===== src/rtl/adc_sampler.sv =====
// adc_sampler: periodically triggers a 16-clock SPI read of a 12-bit ADC
// (4 leading zeros, then D11..D0, MSB first) and averages 2^AVG_LOG2
// conversions into each data1 word. new_Data strobes for one cycle per word.
module adc_sampler #(
    parameter int unsigned CLK_DIV       = 4,
    parameter int unsigned SAMPLE_PERIOD = 1000,
    parameter int unsigned AVG_LOG2      = 2
) (
    input  logic        clk,
    input  logic        rst,
    input  logic        enable,
    input  logic        adc_miso,
    output logic        adc_sclk,
    output logic        adc_cs_n,
    output logic [11:0] data1,
    output logic        new_Data,
    output logic        busy,
    output logic        sample_missed,
    output logic        frame_err
);

    localparam int unsigned PW = (SAMPLE_PERIOD > 2) ? $clog2(SAMPLE_PERIOD) : 1;
    localparam int unsigned DW = (CLK_DIV > 2) ? $clog2(CLK_DIV) : 1;
    localparam int unsigned AW = 12 + AVG_LOG2;
    localparam int unsigned CW = AVG_LOG2 + 1;

    localparam logic [2:0] IDLE     = 3'd0;
    localparam logic [2:0] CS_SETUP = 3'd1;
    localparam logic [2:0] SHIFT    = 3'd2;
    localparam logic [2:0] CS_HOLD  = 3'd3;
    localparam logic [2:0] ACCUM    = 3'd4;

    localparam logic [PW-1:0] PER_LAST = PW'(SAMPLE_PERIOD - 1);
    localparam logic [DW-1:0] DIV_LAST = DW'(CLK_DIV - 1);
    localparam logic [CW-1:0] CNT_FULL = CW'(2 ** AVG_LOG2);

    logic [2:0]    state;
    logic [PW-1:0] per_cnt;
    logic [DW-1:0] div_cnt;
    logic [4:0]    half_cnt;
    logic [15:0]   shreg;
    logic [AW-1:0] acc;
    logic [CW-1:0] cnt;

    logic          trigger;
    logic          div_done;
    logic [AW-1:0] sum;
    logic [AW-1:0] avg;
    logic [CW-1:0] cnt_inc;

    assign trigger  = enable && (per_cnt == PER_LAST);
    assign div_done = (div_cnt == DIV_LAST);
    assign sum      = acc + AW'(shreg[11:0]);
    assign avg      = sum >> AVG_LOG2;
    assign cnt_inc  = cnt + 1'b1;

    // Pin and status decode straight from state so reset acts in the same cycle
    always_comb begin
        busy     = (state != IDLE);
        adc_cs_n = !((state == CS_SETUP) || (state == SHIFT) || (state == CS_HOLD));
        adc_sclk = (state == SHIFT) ? half_cnt[0] : 1'b1;
    end

    // Free-running period counter; held at zero while sampling is disabled
    always_ff @(posedge clk or posedge rst) begin
        if (rst) begin
            per_cnt <= '0;
        end else if (!enable || trigger) begin
            per_cnt <= '0;
        end else begin
            per_cnt <= per_cnt + 1'b1;
        end
    end

    // Frame sequencer: CS setup, 32 SCLK half-periods, CS hold, one accumulate cycle
    always_ff @(posedge clk or posedge rst) begin
        if (rst) begin
            state    <= IDLE;
            div_cnt  <= '0;
            half_cnt <= '0;
            shreg    <= '0;
        end else begin
            case (state)
                IDLE: begin
                    div_cnt  <= '0;
                    half_cnt <= '0;
                    if (trigger) state <= CS_SETUP;
                end
                CS_SETUP: begin
                    if (div_done) begin
                        div_cnt <= '0;
                        state   <= SHIFT;
                    end else begin
                        div_cnt <= div_cnt + 1'b1;
                    end
                end
                SHIFT: begin
                    // Odd half-periods are SCLK high; capture in their first cycle
                    if (half_cnt[0] && (div_cnt == '0)) shreg <= {shreg[14:0], adc_miso};
                    if (div_done) begin
                        div_cnt <= '0;
                        if (half_cnt == 5'd31) begin
                            half_cnt <= '0;
                            state    <= CS_HOLD;
                        end else begin
                            half_cnt <= half_cnt + 1'b1;
                        end
                    end else begin
                        div_cnt <= div_cnt + 1'b1;
                    end
                end
                CS_HOLD: begin
                    if (div_done) begin
                        div_cnt <= '0;
                        state   <= ACCUM;
                    end else begin
                        div_cnt <= div_cnt + 1'b1;
                    end
                end
                ACCUM:   state <= IDLE;
                default: state <= IDLE;
            endcase
        end
    end

    // Averaging, output word, strobe and sticky error flags
    always_ff @(posedge clk or posedge rst) begin
        if (rst) begin
            acc           <= '0;
            cnt           <= '0;
            data1         <= '0;
            new_Data      <= 1'b0;
            sample_missed <= 1'b0;
            frame_err     <= 1'b0;
        end else begin
            new_Data <= 1'b0;
            if (trigger && (state != IDLE)) sample_missed <= 1'b1;
            if (state == ACCUM) begin
                if (shreg[15:12] != 4'd0) frame_err <= 1'b1;
                if (cnt_inc == CNT_FULL) begin
                    data1    <= avg[11:0];
                    new_Data <= 1'b1;
                    acc      <= '0;
                    cnt      <= '0;
                end else begin
                    acc <= sum;
                    cnt <= cnt_inc;
                end
            end else if ((state == IDLE) && !enable) begin
                // Disabled: drop any partial average
                acc <= '0;
                cnt <= '0;
            end
        end
    end

endmodule


===== config.mk =====
export PLATFORM = asap7
export DESIGN_NAME = adc_sampler
export DESIGN_NICKNAME = d
export VERILOG_FILES = /design/src/rtl/adc_sampler.sv
export SDC_FILE = /design/constraint.sdc
export NUM_CORES = 1
export LEC_CHECK = 0
export BUFFER_PORTS_ARGS = -buffer_cell BUFx2_ASAP7_75t_R
export CORE_AREA = 2 2 12.2 12.4
export CORNER = BC
export DETAILED_ROUTE_END_ITERATION = 8
export DIE_AREA = 0 0 14.2 14.4
export PLACE_DENSITY = 0.78
export SKIP_CTS_REPAIR_TIMING = 1
export SLEW_MARGIN = 20
export SYNTH_ARGS = -nofsm -noshare
export SYNTH_HDL_FRONTEND = slang
export SYNTH_SLANG_ARGS = --single-unit
export TNS_END_PERCENT = 1

===== constraint.sdc =====
# times in ps, capacitances in fF
create_clock -name clk -period 340 [get_ports clk]
set_clock_uncertainty 10 [all_clocks]
set_input_delay 17 -clock clk [delete_from_list [all_inputs] [get_ports clk]]
set_output_delay 17 -clock clk [all_outputs]
set_load 2 [all_outputs]

===== asap7_excerpts/config.mk =====
# Some lines of asap7/config.mk
# The design's config.mk overrides what is set with ?=.
export DONT_USE_CELLS          = *x1p*_ASAP7* *xp*_ASAP7*
export DONT_USE_CELLS          += SDF* ICG*
export IO_PLACER_H             ?= M4
export IO_PLACER_V             ?= M5
export MIN_ROUTING_LAYER       ?= M2
export MIN_CLK_ROUTING_LAYER   ?= M4
export MAX_ROUTING_LAYER       ?= M7

===== asap7_excerpts/tech.lef =====
# Some lines of asap7/lef/asap7_tech_1x_201209.lef
LAYER M2
  TYPE ROUTING ;
  DIRECTION HORIZONTAL ;
  WIDTH 0.018 ;
  PITCH 0.045 0.036 ;
END M2
LAYER M3
  TYPE ROUTING ;
  DIRECTION VERTICAL ;
  PITCH 0.036 ;
  WIDTH 0.018 ;
END M3
LAYER M4
  TYPE ROUTING ;
  DIRECTION HORIZONTAL ;
  PITCH 0.048 ;
  WIDTH 0.024 ;
END M4
LAYER M5
  TYPE ROUTING ;
  DIRECTION VERTICAL ;
  PITCH 0.048 ;
  WIDTH 0.024 ;
END M5
LAYER M6
  TYPE ROUTING ;
  DIRECTION HORIZONTAL ;
  PITCH 0.064 ;
  WIDTH 0.032 ;
END M6
LAYER M7
  TYPE ROUTING ;
  DIRECTION VERTICAL ;
  PITCH 0.064 ;
  WIDTH 0.032 ;
  TYPE ROUTING ;
  DIRECTION VERTICAL ;
END M7
# Some lines of asap7/lef/asap7sc7p5t_28_R_1x_220121a.lef
SITE asap7sc7p5t
  CLASS CORE ;
  SIZE 0.054 BY 0.270 ;
END asap7sc7p5t

===== asap7_excerpts/setRC.tcl =====
# Some lines of asap7/setRC.tcl
# Resistance in kohm and capacitance in fF, per um of wire. Final timing uses extracted values instead.
set_layer_rc -layer M2 -resistance 4.62311E-02 -capacitance 1.84542E-01
set_layer_rc -layer M3 -resistance 3.63251E-02 -capacitance 1.53955E-01
set_layer_rc -layer M4 -resistance 2.03083E-02 -capacitance 1.89434E-01
set_layer_rc -layer M5 -resistance 1.93005E-02 -capacitance 1.71593E-01
set_layer_rc -layer M6 -resistance 1.18619E-02 -capacitance 1.76146E-01
set_layer_rc -layer M7 -resistance 1.25311E-02 -capacitance 1.47030E-01
set_wire_rc -signal -resistance 3.23151E-02 -capacitance 1.73323E-01
set_wire_rc -clock -resistance 5.13971E-02 -capacitance 1.44549E-01

===== asap7_excerpts/cells.lib =====
/* An excerpt, not the whole library; the values are those that the flow read. It holds, for a
   selection of cell families, the type with the most instances after synthesis. It also covers part
   of the worst setup path after synthesis. Delay tables are given for some arcs of that path. Of an
   arc's conditions, only those that set its delay on the path are kept. The other tables are
   samples, cut to their first index points. All files have the units and conditions of the first.
   Everything else is left out. */
/* asap7/lib/NLDM/asap7sc7p5t_INVBUF_RVT_FF_nldm_220122.lib.gz */
library (asap7sc7p5t_INVBUF_RVT_FF_nldm_211120) {
  delay_model : table_lookup;
  capacitive_load_unit (1,ff);
  leakage_power_unit : "1pW";
  time_unit : "1ps";
  voltage_unit : "1V";
  input_threshold_pct_fall : 50;
  input_threshold_pct_rise : 50;
  nom_temperature : 0;
  nom_voltage : 0.77;
  output_threshold_pct_fall : 50;
  output_threshold_pct_rise : 50;
  slew_lower_threshold_pct_fall : 10;
  slew_lower_threshold_pct_rise : 10;
  slew_upper_threshold_pct_fall : 90;
  slew_upper_threshold_pct_rise : 90;
  operating_conditions (PVT_0P77V_0C) {
    process : 1;
    temperature : 0;
    voltage : 0.77;
  }
  cell (INVx1_ASAP7_75t_R) {
    area : 0.04374;
    leakage_power () {
      value : 32.6162;
    }
    pin (Y) {
      direction : output;
      function : "!A";
    }
    pin (A) {
      direction : input;
      capacitance : 0.683716;
    }
  }
}
/* asap7/lib/NLDM/asap7sc7p5t_OA_RVT_FF_nldm_211120.lib.gz */
library (asap7sc7p5t_OA_RVT_FF_nldm_211120) {
  lu_table_template (delay_template_7x7_x1) {
    variable_1 : input_net_transition;
    variable_2 : total_output_net_capacitance;
  }
  cell (OA211x2_ASAP7_75t_R) {
    area : 0.11664;
    pin (Y) {
      direction : output;
      function : "(A1 * B * C) + (A2 * B * C)";
      timing () {
        related_pin : "B";
        timing_sense : positive_unate;
        timing_type : combinational;
        when : "(A1 * A2 * C)";
        cell_fall (delay_template_7x7_x1) {
          index_1 ("5, 10, 20, 40, 80, 160, 320");
          index_2 ("1.44, 2.88, 5.76, 11.52, 23.04, 46.08, 92.16");
          values ( \
            "25.5709, 28.4498, 33.0229, 40.6906, 54.6497, 81.6411, 135.344", \
            "27.1545, 30.0301, 34.6137, 42.2793, 56.2518, 83.2508, 136.919", \
            "30.2822, 33.1619, 37.7473, 45.4664, 59.4371, 86.4662, 140.152", \
            "37.2423, 40.0897, 44.6696, 52.339, 66.1468, 93.1346, 146.809", \
            "48.6831, 51.7503, 56.5542, 64.3494, 78.3568, 105.297, 158.872", \
            "65.2794, 68.6959, 73.9071, 82.1731, 96.3258, 123.216, 176.919", \
            "90.0987, 93.9446, 99.7867, 108.586, 123.282, 150.49, 204.032" \
          );
        }
      }
    }
    pin (A1) {
      direction : input;
      capacitance : 0.541166;
    }
    pin (A2) {
      direction : input;
      capacitance : 0.570419;
    }
    pin (B) {
      direction : input;
      capacitance : 0.437017;
    }
    pin (C) {
      direction : input;
      capacitance : 0.447261;
    }
  }
}
/* asap7/lib/NLDM/asap7sc7p5t_SIMPLE_RVT_FF_nldm_211120.lib.gz */
library (asap7sc7p5t_SIMPLE_RVT_FF_nldm_250407) {
  lu_table_template (delay_template_7x7) {
    variable_1 : input_net_transition;
    variable_2 : total_output_net_capacitance;
  }
  cell (AND2x2_ASAP7_75t_R) {
    area : 0.08748;
    cell_leakage_power : 91.3895;
    leakage_power () {
      value : 91.3895;
    }
    pin (Y) {
      direction : output;
      function : "(A * B)";
    }
    pin (A) {
      direction : input;
      capacitance : 0.565527;
    }
    pin (B) {
      direction : input;
      capacitance : 0.577011;
    }
  }
  cell (NAND2x1_ASAP7_75t_R) {
    area : 0.08748;
    cell_leakage_power : 73.0228;
    leakage_power () {
      value : 73.0228;
    }
    pin (Y) {
      direction : output;
      function : "(!A) + (!B)";
    }
    pin (A) {
      direction : input;
      capacitance : 1.07898;
    }
    pin (B) {
      direction : input;
      capacitance : 1.08055;
    }
  }
  cell (OR4x1_ASAP7_75t_R) {
    area : 0.10206;
    pin (Y) {
      direction : output;
      function : "(A) + (B) + (C) + (D)";
      timing () {
        related_pin : "C";
        timing_sense : positive_unate;
        timing_type : combinational;
        cell_fall (delay_template_7x7) {
          index_1 ("5, 10, 20, 40, 80, 160, 320");
          index_2 ("0.72, 1.44, 2.88, 5.76, 11.52, 23.04, 46.08");
          values ( \
            "25.011, 27.8934, 32.5978, 40.5182, 54.6336, 81.568, 134.871", \
            "25.9044, 28.7735, 33.4832, 41.4054, 55.5268, 82.4623, 135.765", \
            "27.6714, 30.5369, 35.2469, 43.1719, 57.2928, 84.2386, 137.544", \
            "30.6466, 33.6204, 38.3894, 46.3987, 60.5524, 87.5018, 140.802", \
            "35.292, 38.3431, 43.2666, 51.441, 65.8672, 92.9728, 146.29", \
            "43.4682, 46.7068, 51.8352, 60.2463, 74.8031, 102.075, 155.58", \
            "58.0273, 61.5575, 67.1063, 75.9418, 90.8791, 118.162, 171.656" \
          );
        }
      }
    }
    pin (A) {
      direction : input;
      capacitance : 0.65693;
    }
    pin (B) {
      direction : input;
      capacitance : 0.613645;
    }
    pin (C) {
      direction : input;
      capacitance : 0.612334;
    }
    pin (D) {
      direction : input;
      capacitance : 0.630443;
    }
  }
}
/* asap7/lib/NLDM/asap7sc7p5t_SEQ_RVT_FF_nldm_220123.lib */
library (asap7sc7p5t_SEQ_RVT_FF_nldm_220123) {
  lu_table_template (delay_template_7x7) {
    variable_1 : input_net_transition;
    variable_2 : total_output_net_capacitance;
  }
  power_lut_template (passive_power_template_7x1) {
    variable_1 : input_transition_time;
  }
  cell (DFFASRHQNx1_ASAP7_75t_R) {
    area : 0.37908;
    leakage_power () {
      value : 190.671;
    }
    pin (QN) {
      direction : output;
      function : "IQN";
      timing () {
        related_pin : "CLK";
        timing_sense : non_unate;
        timing_type : rising_edge;
        cell_fall (delay_template_7x7) {
          index_1 ("5, 10, 20, 40, 80, 160, 320");
          index_2 ("0.72, 1.44, 2.88, 5.76, 11.52, 23.04, 46.08");
          values ( \
            "36.5224, 40.4407, 46.7566, 56.3899, 71.9257, 99.6584, 153.253", \
            "38.0546, 41.9779, 48.2945, 57.9249, 73.4601, 101.169, 154.744", \
            "40.8568, 44.7739, 51.0991, 60.73, 76.2625, 103.966, 157.508", \
            "45.0069, 48.9207, 55.2367, 64.8754, 80.4174, 108.155, 161.747", \
            "50.5199, 54.4289, 60.7485, 70.3828, 85.9414, 113.695, 167.257", \
            "57.7569, 61.6462, 67.9493, 77.5765, 93.1119, 120.851, 174.49", \
            "66.8251, 70.6945, 76.9778, 86.5942, 102.135, 129.85, 183.41" \
          );
        }
      }
    }
    pin (CLK) {
      direction : input;
      capacitance : 0.503152;
      internal_power () {
        when : "(!D * !RESETN * !SETN * !QN)";
        rise_power (passive_power_template_7x1) {
          index_1 ("5, 10");
          values ( \
            "0.3345, 0.32966" \
          );
        }
      }
    }
    pin (D) {
      direction : input;
      capacitance : 0.623429;
    }
    pin (RESETN) {
      direction : input;
      capacitance : 0.802909;
    }
    pin (SETN) {
      direction : input;
      capacitance : 1.16446;
    }
    ff (IQN,IQNN) {
      clear : "!SETN";
      clocked_on : "CLK";
      next_state : "!D";
      preset : "!RESETN";
    }
  }
}

# Yosys cells after proc, flatten, opt, wreduce, memory -nomap -nowiden
# Cells that the tools add are included.
# totals
ff_bits	68
latchBits	0
ram_bits	0
rom_bits	0
in_bits	4
elab_cells	72
n_memories	0
# op_classes
addsub	5
n_mul	0
n_div	0
magnitude_cmp	0
n_eq_ne	13
shift	0
n_mux	21
bitwise	0
n_reduce_logical	22
# op_table
op	count
$mux W14	3
$mux W3	8
$add A14 B12 Y14	1
$pmux W3 S4	1
$add A10 B1 Y10 const B	1
$eq A10 B10 Y1 const B	1
$mux W10	1
$mux W5	2
$pmux W5 S2	1
$ne A2 B2 Y1 const B	4
$reduce_and A2 Y1	4
$eq A3 B2 Y1 const B	2
$eq A3 B3 Y1 const B	2
$reduce_bool A2 Y1	3
$add A5 B1 Y5 const B	1
$eq A5 B5 Y1 const B	1
$reduce_and A5 Y1	1
$logic_and A1 B1 Y1	4
$pmux W2 S2	1
$reduce_bool A4 Y1	1
$add A3 B1 Y3 const B	1
$eq A3 B1 Y1 const B	1
$logic_not A3 Y1	1
$logic_or A1 B1 Y1	3
other kinds (9)	12

# Longest topological paths before layout
# logic_depth
depth_word	4
mapped_depth	9
mapped_depth_nobuf	6

# Worst setup path before layout
# No wires, ideal clock.
# synth_timing
path_type	register to register
from	register shreg[1]
to	register acc[11]
setup_time_ps	5.6
arrival_ps	204.4
path_slack_ps	119.9
path_stages_with_launch	7
synth_period_minus_slack_ps	220.1
cell_sequence	DFFASRHQNx1 OA211x2 OR4x1 OA221x2 OA21x2 AND3x1 OR3x2
# synth_via
elab_chain_cells	3
# synth_lines
element	line_no	source
start: declaration	41	logic [15:0] shreg;
start signal: assignment	99	if (half_cnt[0] && (div_cnt == '0)) shreg <= {shreg[14:0], adc_miso};
$add A14 B12 Y14	53	assign sum = acc + AW'(shreg[11:0]);
$mux W14	140	if (cnt_inc == CNT_FULL) begin
$mux W14	138	if (state == ACCUM) begin
end signal: assignment	146	acc <= sum;
end: declaration	42	logic [AW-1:0] acc;
# No other way between the ends.
# A chain may end at the register's enable or synchronous reset.

# Final worst setup path
# layout_timing
from	register state[1]
to	register data1[5]
# layout_via
elab_chain_cells	2
# layout_lines
element	line_no	source
start: declaration	37	logic [2:0] state;
start signal: assignment	78	state <= IDLE;
start signal: assignment	87	if (trigger) state <= CS_SETUP;
start signal: assignment	92	state <= SHIFT;
$eq A3 B3 Y1	138	
$reduce_and A2 Y1 (no source line)	-	
end signal: assignment	141	data1 <= avg[11:0];
end: declaration	15	output logic [11:0] data1,
# No other way between the ends.

# Cells and area after synthesis, for the excerpt's cell types
# synth_cell_usage
cell	count	area_um2
DFFASRHQNx1	68	25.777
INVx1	40	1.750
NAND2x1	31	2.712
AND2x2	30	2.624
OR4x1	8	0.816
OA211x2	3	0.350
types not in the excerpt (35)	230	26.025
all cells	410	60.055

# Cell delays on the worst setup path before layout
# No wires, ideal clock.
# synth_launch
path_type	register to register
launch_clk_at_ps	0.0
# synth_path_arcs
cell	pins	edge_in_out	input_slew_ps	fanout	load_cap_fF	cell_delay_ps	t_out_ps
DFFASRHQNx1	CLK -> QN	rise -> fall	0.0	6	4.88	51.9	51.9
OA211x2	B -> Y	fall -> fall	36.3	3	2.58	38.2	90.1
OR4x1	C -> Y	fall -> fall	14.2	2	1.64	30.2	120.3
OA221x2	B2 -> Y	fall -> fall	14.7	2	1.70	26.0	146.3
OA21x2	A1 -> Y	fall -> fall	10.7	3	3.69	21.8	168.2
AND3x1	C -> Y	fall -> fall	13.6	1	0.61	13.8	182.0
OR3x2	B -> Y	fall -> fall	5.8	1	0.62	22.4	204.4
# synth_capture
arrival_ps	204.4
required_ps	324.4
path_slack_ps	119.9

==> flow_summary.json <==
{
  "status": "finished, final reports clean",
  "gp_congestion": 0.563,
  "ys_types": 41,
  "route.layer.m2.wl_um": 356,
  "hold_viol": 0,
  "clock_latency_ps": 48,
  "grt_start_max_net_pins": 69,
  "cts_tree": "built",
  "reg2reg_setup_slack_ps": 65,
  "post-route-drc-count": 0,
  "setup_tns_ps": 0,
  "crit_start": "state[1]$_DFFE_PP0P_",
  "layout_setup_ws_ps": 64.7,
  "die_height_um": 14.4,
  "cp_top_family": "simple AND/OR/NAND/NOR gates",
  "worstPathRequired_ps": 365,
  "max_freq_ghz": 3.63,
  "multi_input_area_um2": 30.4,
  "clock_sinks": 68,
  "initial_core_util": 0.595,
  "arrival_ps": 300,
  "yosysWarnings": 1,
  "pwr_density_cell_nw_per_um2": 5460,
  "max_stage_delay_ps": 75,
  "synth_cells": 410,
  "grt_overflow": 0,
  "seq_area_frac_synth": 0.429,
  "power_mw": 0.363,
  "std_cell_rows": 37,
  "floorplan.die_area_um2": 204,
  "ir_drop_v": 0.00221,
  "drive_above_1_share": 0.334,
  "cp-start-kind": "register",
  "p_sw_frac": 0.391,
  "cts_buffers": 9,
  "cts-root-buf": "BUFx2",
  "dp_hpwl_um": 719,
  "p_sw_mw": 0.142,
  "route.m4.wl_um": 86,
  "drt.antenna.violating_nets": 0,
  "core_um2": 101,
  "fin_hold_ws_ps": 4.30,
  "grt_pass1_vias": 3524,
  "tightest_slew_ps": 217,
  "grt_usage": 0.0602,
  "rr_startpoint": "state[1]$_DFFE_PP0P_",
  "finalCritPeriodShare": 0.810,
  "final_cell_mix": "DFFASRHQNx1 (68), TIEHIx1 (68), INVx1 (39)",
  "slew_headroom": 0.321,
  "routed_wl_um": 980,
  "r2r_end": "data1[5]$_DFFE_PP0P_",
  "async_flop_share": 1.00,
  "hold_path_class": "input port to asynchronous set/reset pin",
  "utilization": 0.658,
  "post_drt_via_cell_ratio": 6.75,
  "htreeDepth": 3,
  "dieWidth_um": 14.2,
  "cp-end-kind": "register",
  "area_growth_syn_to_layout_pct": 10.6,
  "post_drt_wl_per_cell_um": 1.71,
  "drt_first_pass_iters": 4,
  "crit_slowest_cell": "DFFASRHQNx1",
  "p_leak_nw": 34.6,
  "synth_seq_cells": 68,
  "io_buffers": 21,
  "combPwrFrac": 0.064,
  "synth_area_um2": 60.1,
  "fillerInstances": 530,
  "crit_fanout": 17,
  "seq_area_um2": 25.8,
  "intPower_mw": 0.221,
  "grt_first_pass_wirelength_um": 1640,
  "setup_viol": 0,
  "drt-initial-drc-count": 150,
  "maxCapViolCount": 0,
  "synth_flop_cell": "DFFASRHQNx1",
  "cts_buffer_depth": 2,
  "min_period_ps": 275,
  "clkTransAtPathRegs_ps": 29,
  "slew_viol_final": 0,
  "crit_chain": "NAND2x2, OR2x2, OR4x1, INVx3, OA21x2",
  "synth_area_per_cell_um2": 0.146,
  "pin_count": 22,
  "diodes": 0,
  "final_nets": 499,
  "dp_slack_ps": 69.5,
  "reg2regPathDepth": 5,
  "criticalPathCategory": "register to register",
  "clock_power_share": 0.477,
  "rsz0062_at_grt": "false",
  "critPathBufInv": 1,
  "vias": 3875,
  "m3_length_um": 520,
  "p_seq_frac": 0.459
}
==> flip-flops by register name (all words and copies together), names as in the netlist <==
register and cells:
new_Data 1, sample_missed 1, div_cnt 2, half_cnt 5
per_cnt 10, cnt 3, frame_err 1, acc 14
shreg 16, state 3, data1 12
==> area by class of cell <==
class	instances	share of cell area
multi-input cells	280	0.458
inverters	41	0.0277
clock buffers	9	0.00988
clock inverters	7	0.00922
tie cells	68	0.0448
well taps	74	0.0325
repair buffers	27	0.0296
flip-flops and latches	68	0.388
==> power groups by stage <==
stage / logic, mW / registers, mW / clock network, mW
floorplan: 0.0192 / 0.172 / 0
global placement: 0.0216 / 0.172 / 0
global route: 0.0251 / 0.166 / 0.187
CTS: 0.0217 / 0.166 / 0.176
finish: 0.0234 / 0.166 / 0.173
detailed placement: 0.0217 / 0.172 / 0
==> routing by layer <==
layer,GRT usage,share of wire
M2,0.133,0.36
M3,0.124,0.53
M4,0.0186,0.088
M5,0.0169,0.017
M6,0,0
M7,0,0
==> synth_stat cells (2+ instances only) <==
cell	count	area, um2
AOI211x1	2	0.350
INVx1	40	1.75
OR2x2	15	1.31
AND2x2	30	2.62
AO221x1	2	0.292
OR3x1	9	0.787
BUFx3	6	0.525
BUFx4f	3	0.350
AOI21x1	16	1.87
OR3x2	2	0.204
OR4x1	8	0.816
BUFx2	7	0.510
AND4x1	8	0.816
OAI21x1	15	1.75
NOR2x1	9	0.787
OAI22x1	5	0.729
AO21x1	25	2.19
BUFx6f	4	0.583
AND3x1	18	1.57
DFFASRHQNx1	68	25.8
XNOR2x1	3	0.525
XOR2x2	14	2.25
OA211x2	3	0.350
AO32x1	2	0.233
NAND2x1	31	2.71
MAJx2	5	0.656
OA21x2	29	2.96
NOR3x1	4	0.642
XNOR2x2	15	2.41
==> metrics by stage <==
step	instance area, um2	cells
finish	66.4	574
global placement	64.7	552
detailed placement	64.7	552
floorplan	63.0	477
CTS	66.0	568
global route	66.4	574
==> kinds of logic after synthesis <==
family / Yosys count / synth area share
flops: 68 / 0.429
buf+inv: 61 / 0.0631
xor+xnor: 32 / 0.0862
compound gates: 106 / 0.199
fa+ha+maj: 5 / 0.0109
other cells: 1 / 0.000728
simple gates: 137 / 0.211
==> how the worst max path moves through the flow <==
stage | to | slack [ps] | cells past startpoint
floorplan | acc[11]$_DFFE_PP0P_ | 120 | 6
global placement | data1[5]$_DFFE_PP0P_ | 76 | 5
detailed placement | data1[5]$_DFFE_PP0P_ | 70 | 5
CTS | data1[5]$_DFFE_PP0P_ | 65 | 5
global route | data1[5]$_DFFE_PP0P_ | 54 | 5
finish | data1[5]$_DFFE_PP0P_ | 65 | 5
==> worst register-to-register path, stage by stage (launching register included) <==
cell         delay [ps]
DFFASRHQNx1          75
NAND2x2              23
OR2x2                31
OR4x1                68
INVx3                33
OA21x2               23
No activity file was read; power rests on OpenSTA's default activity.
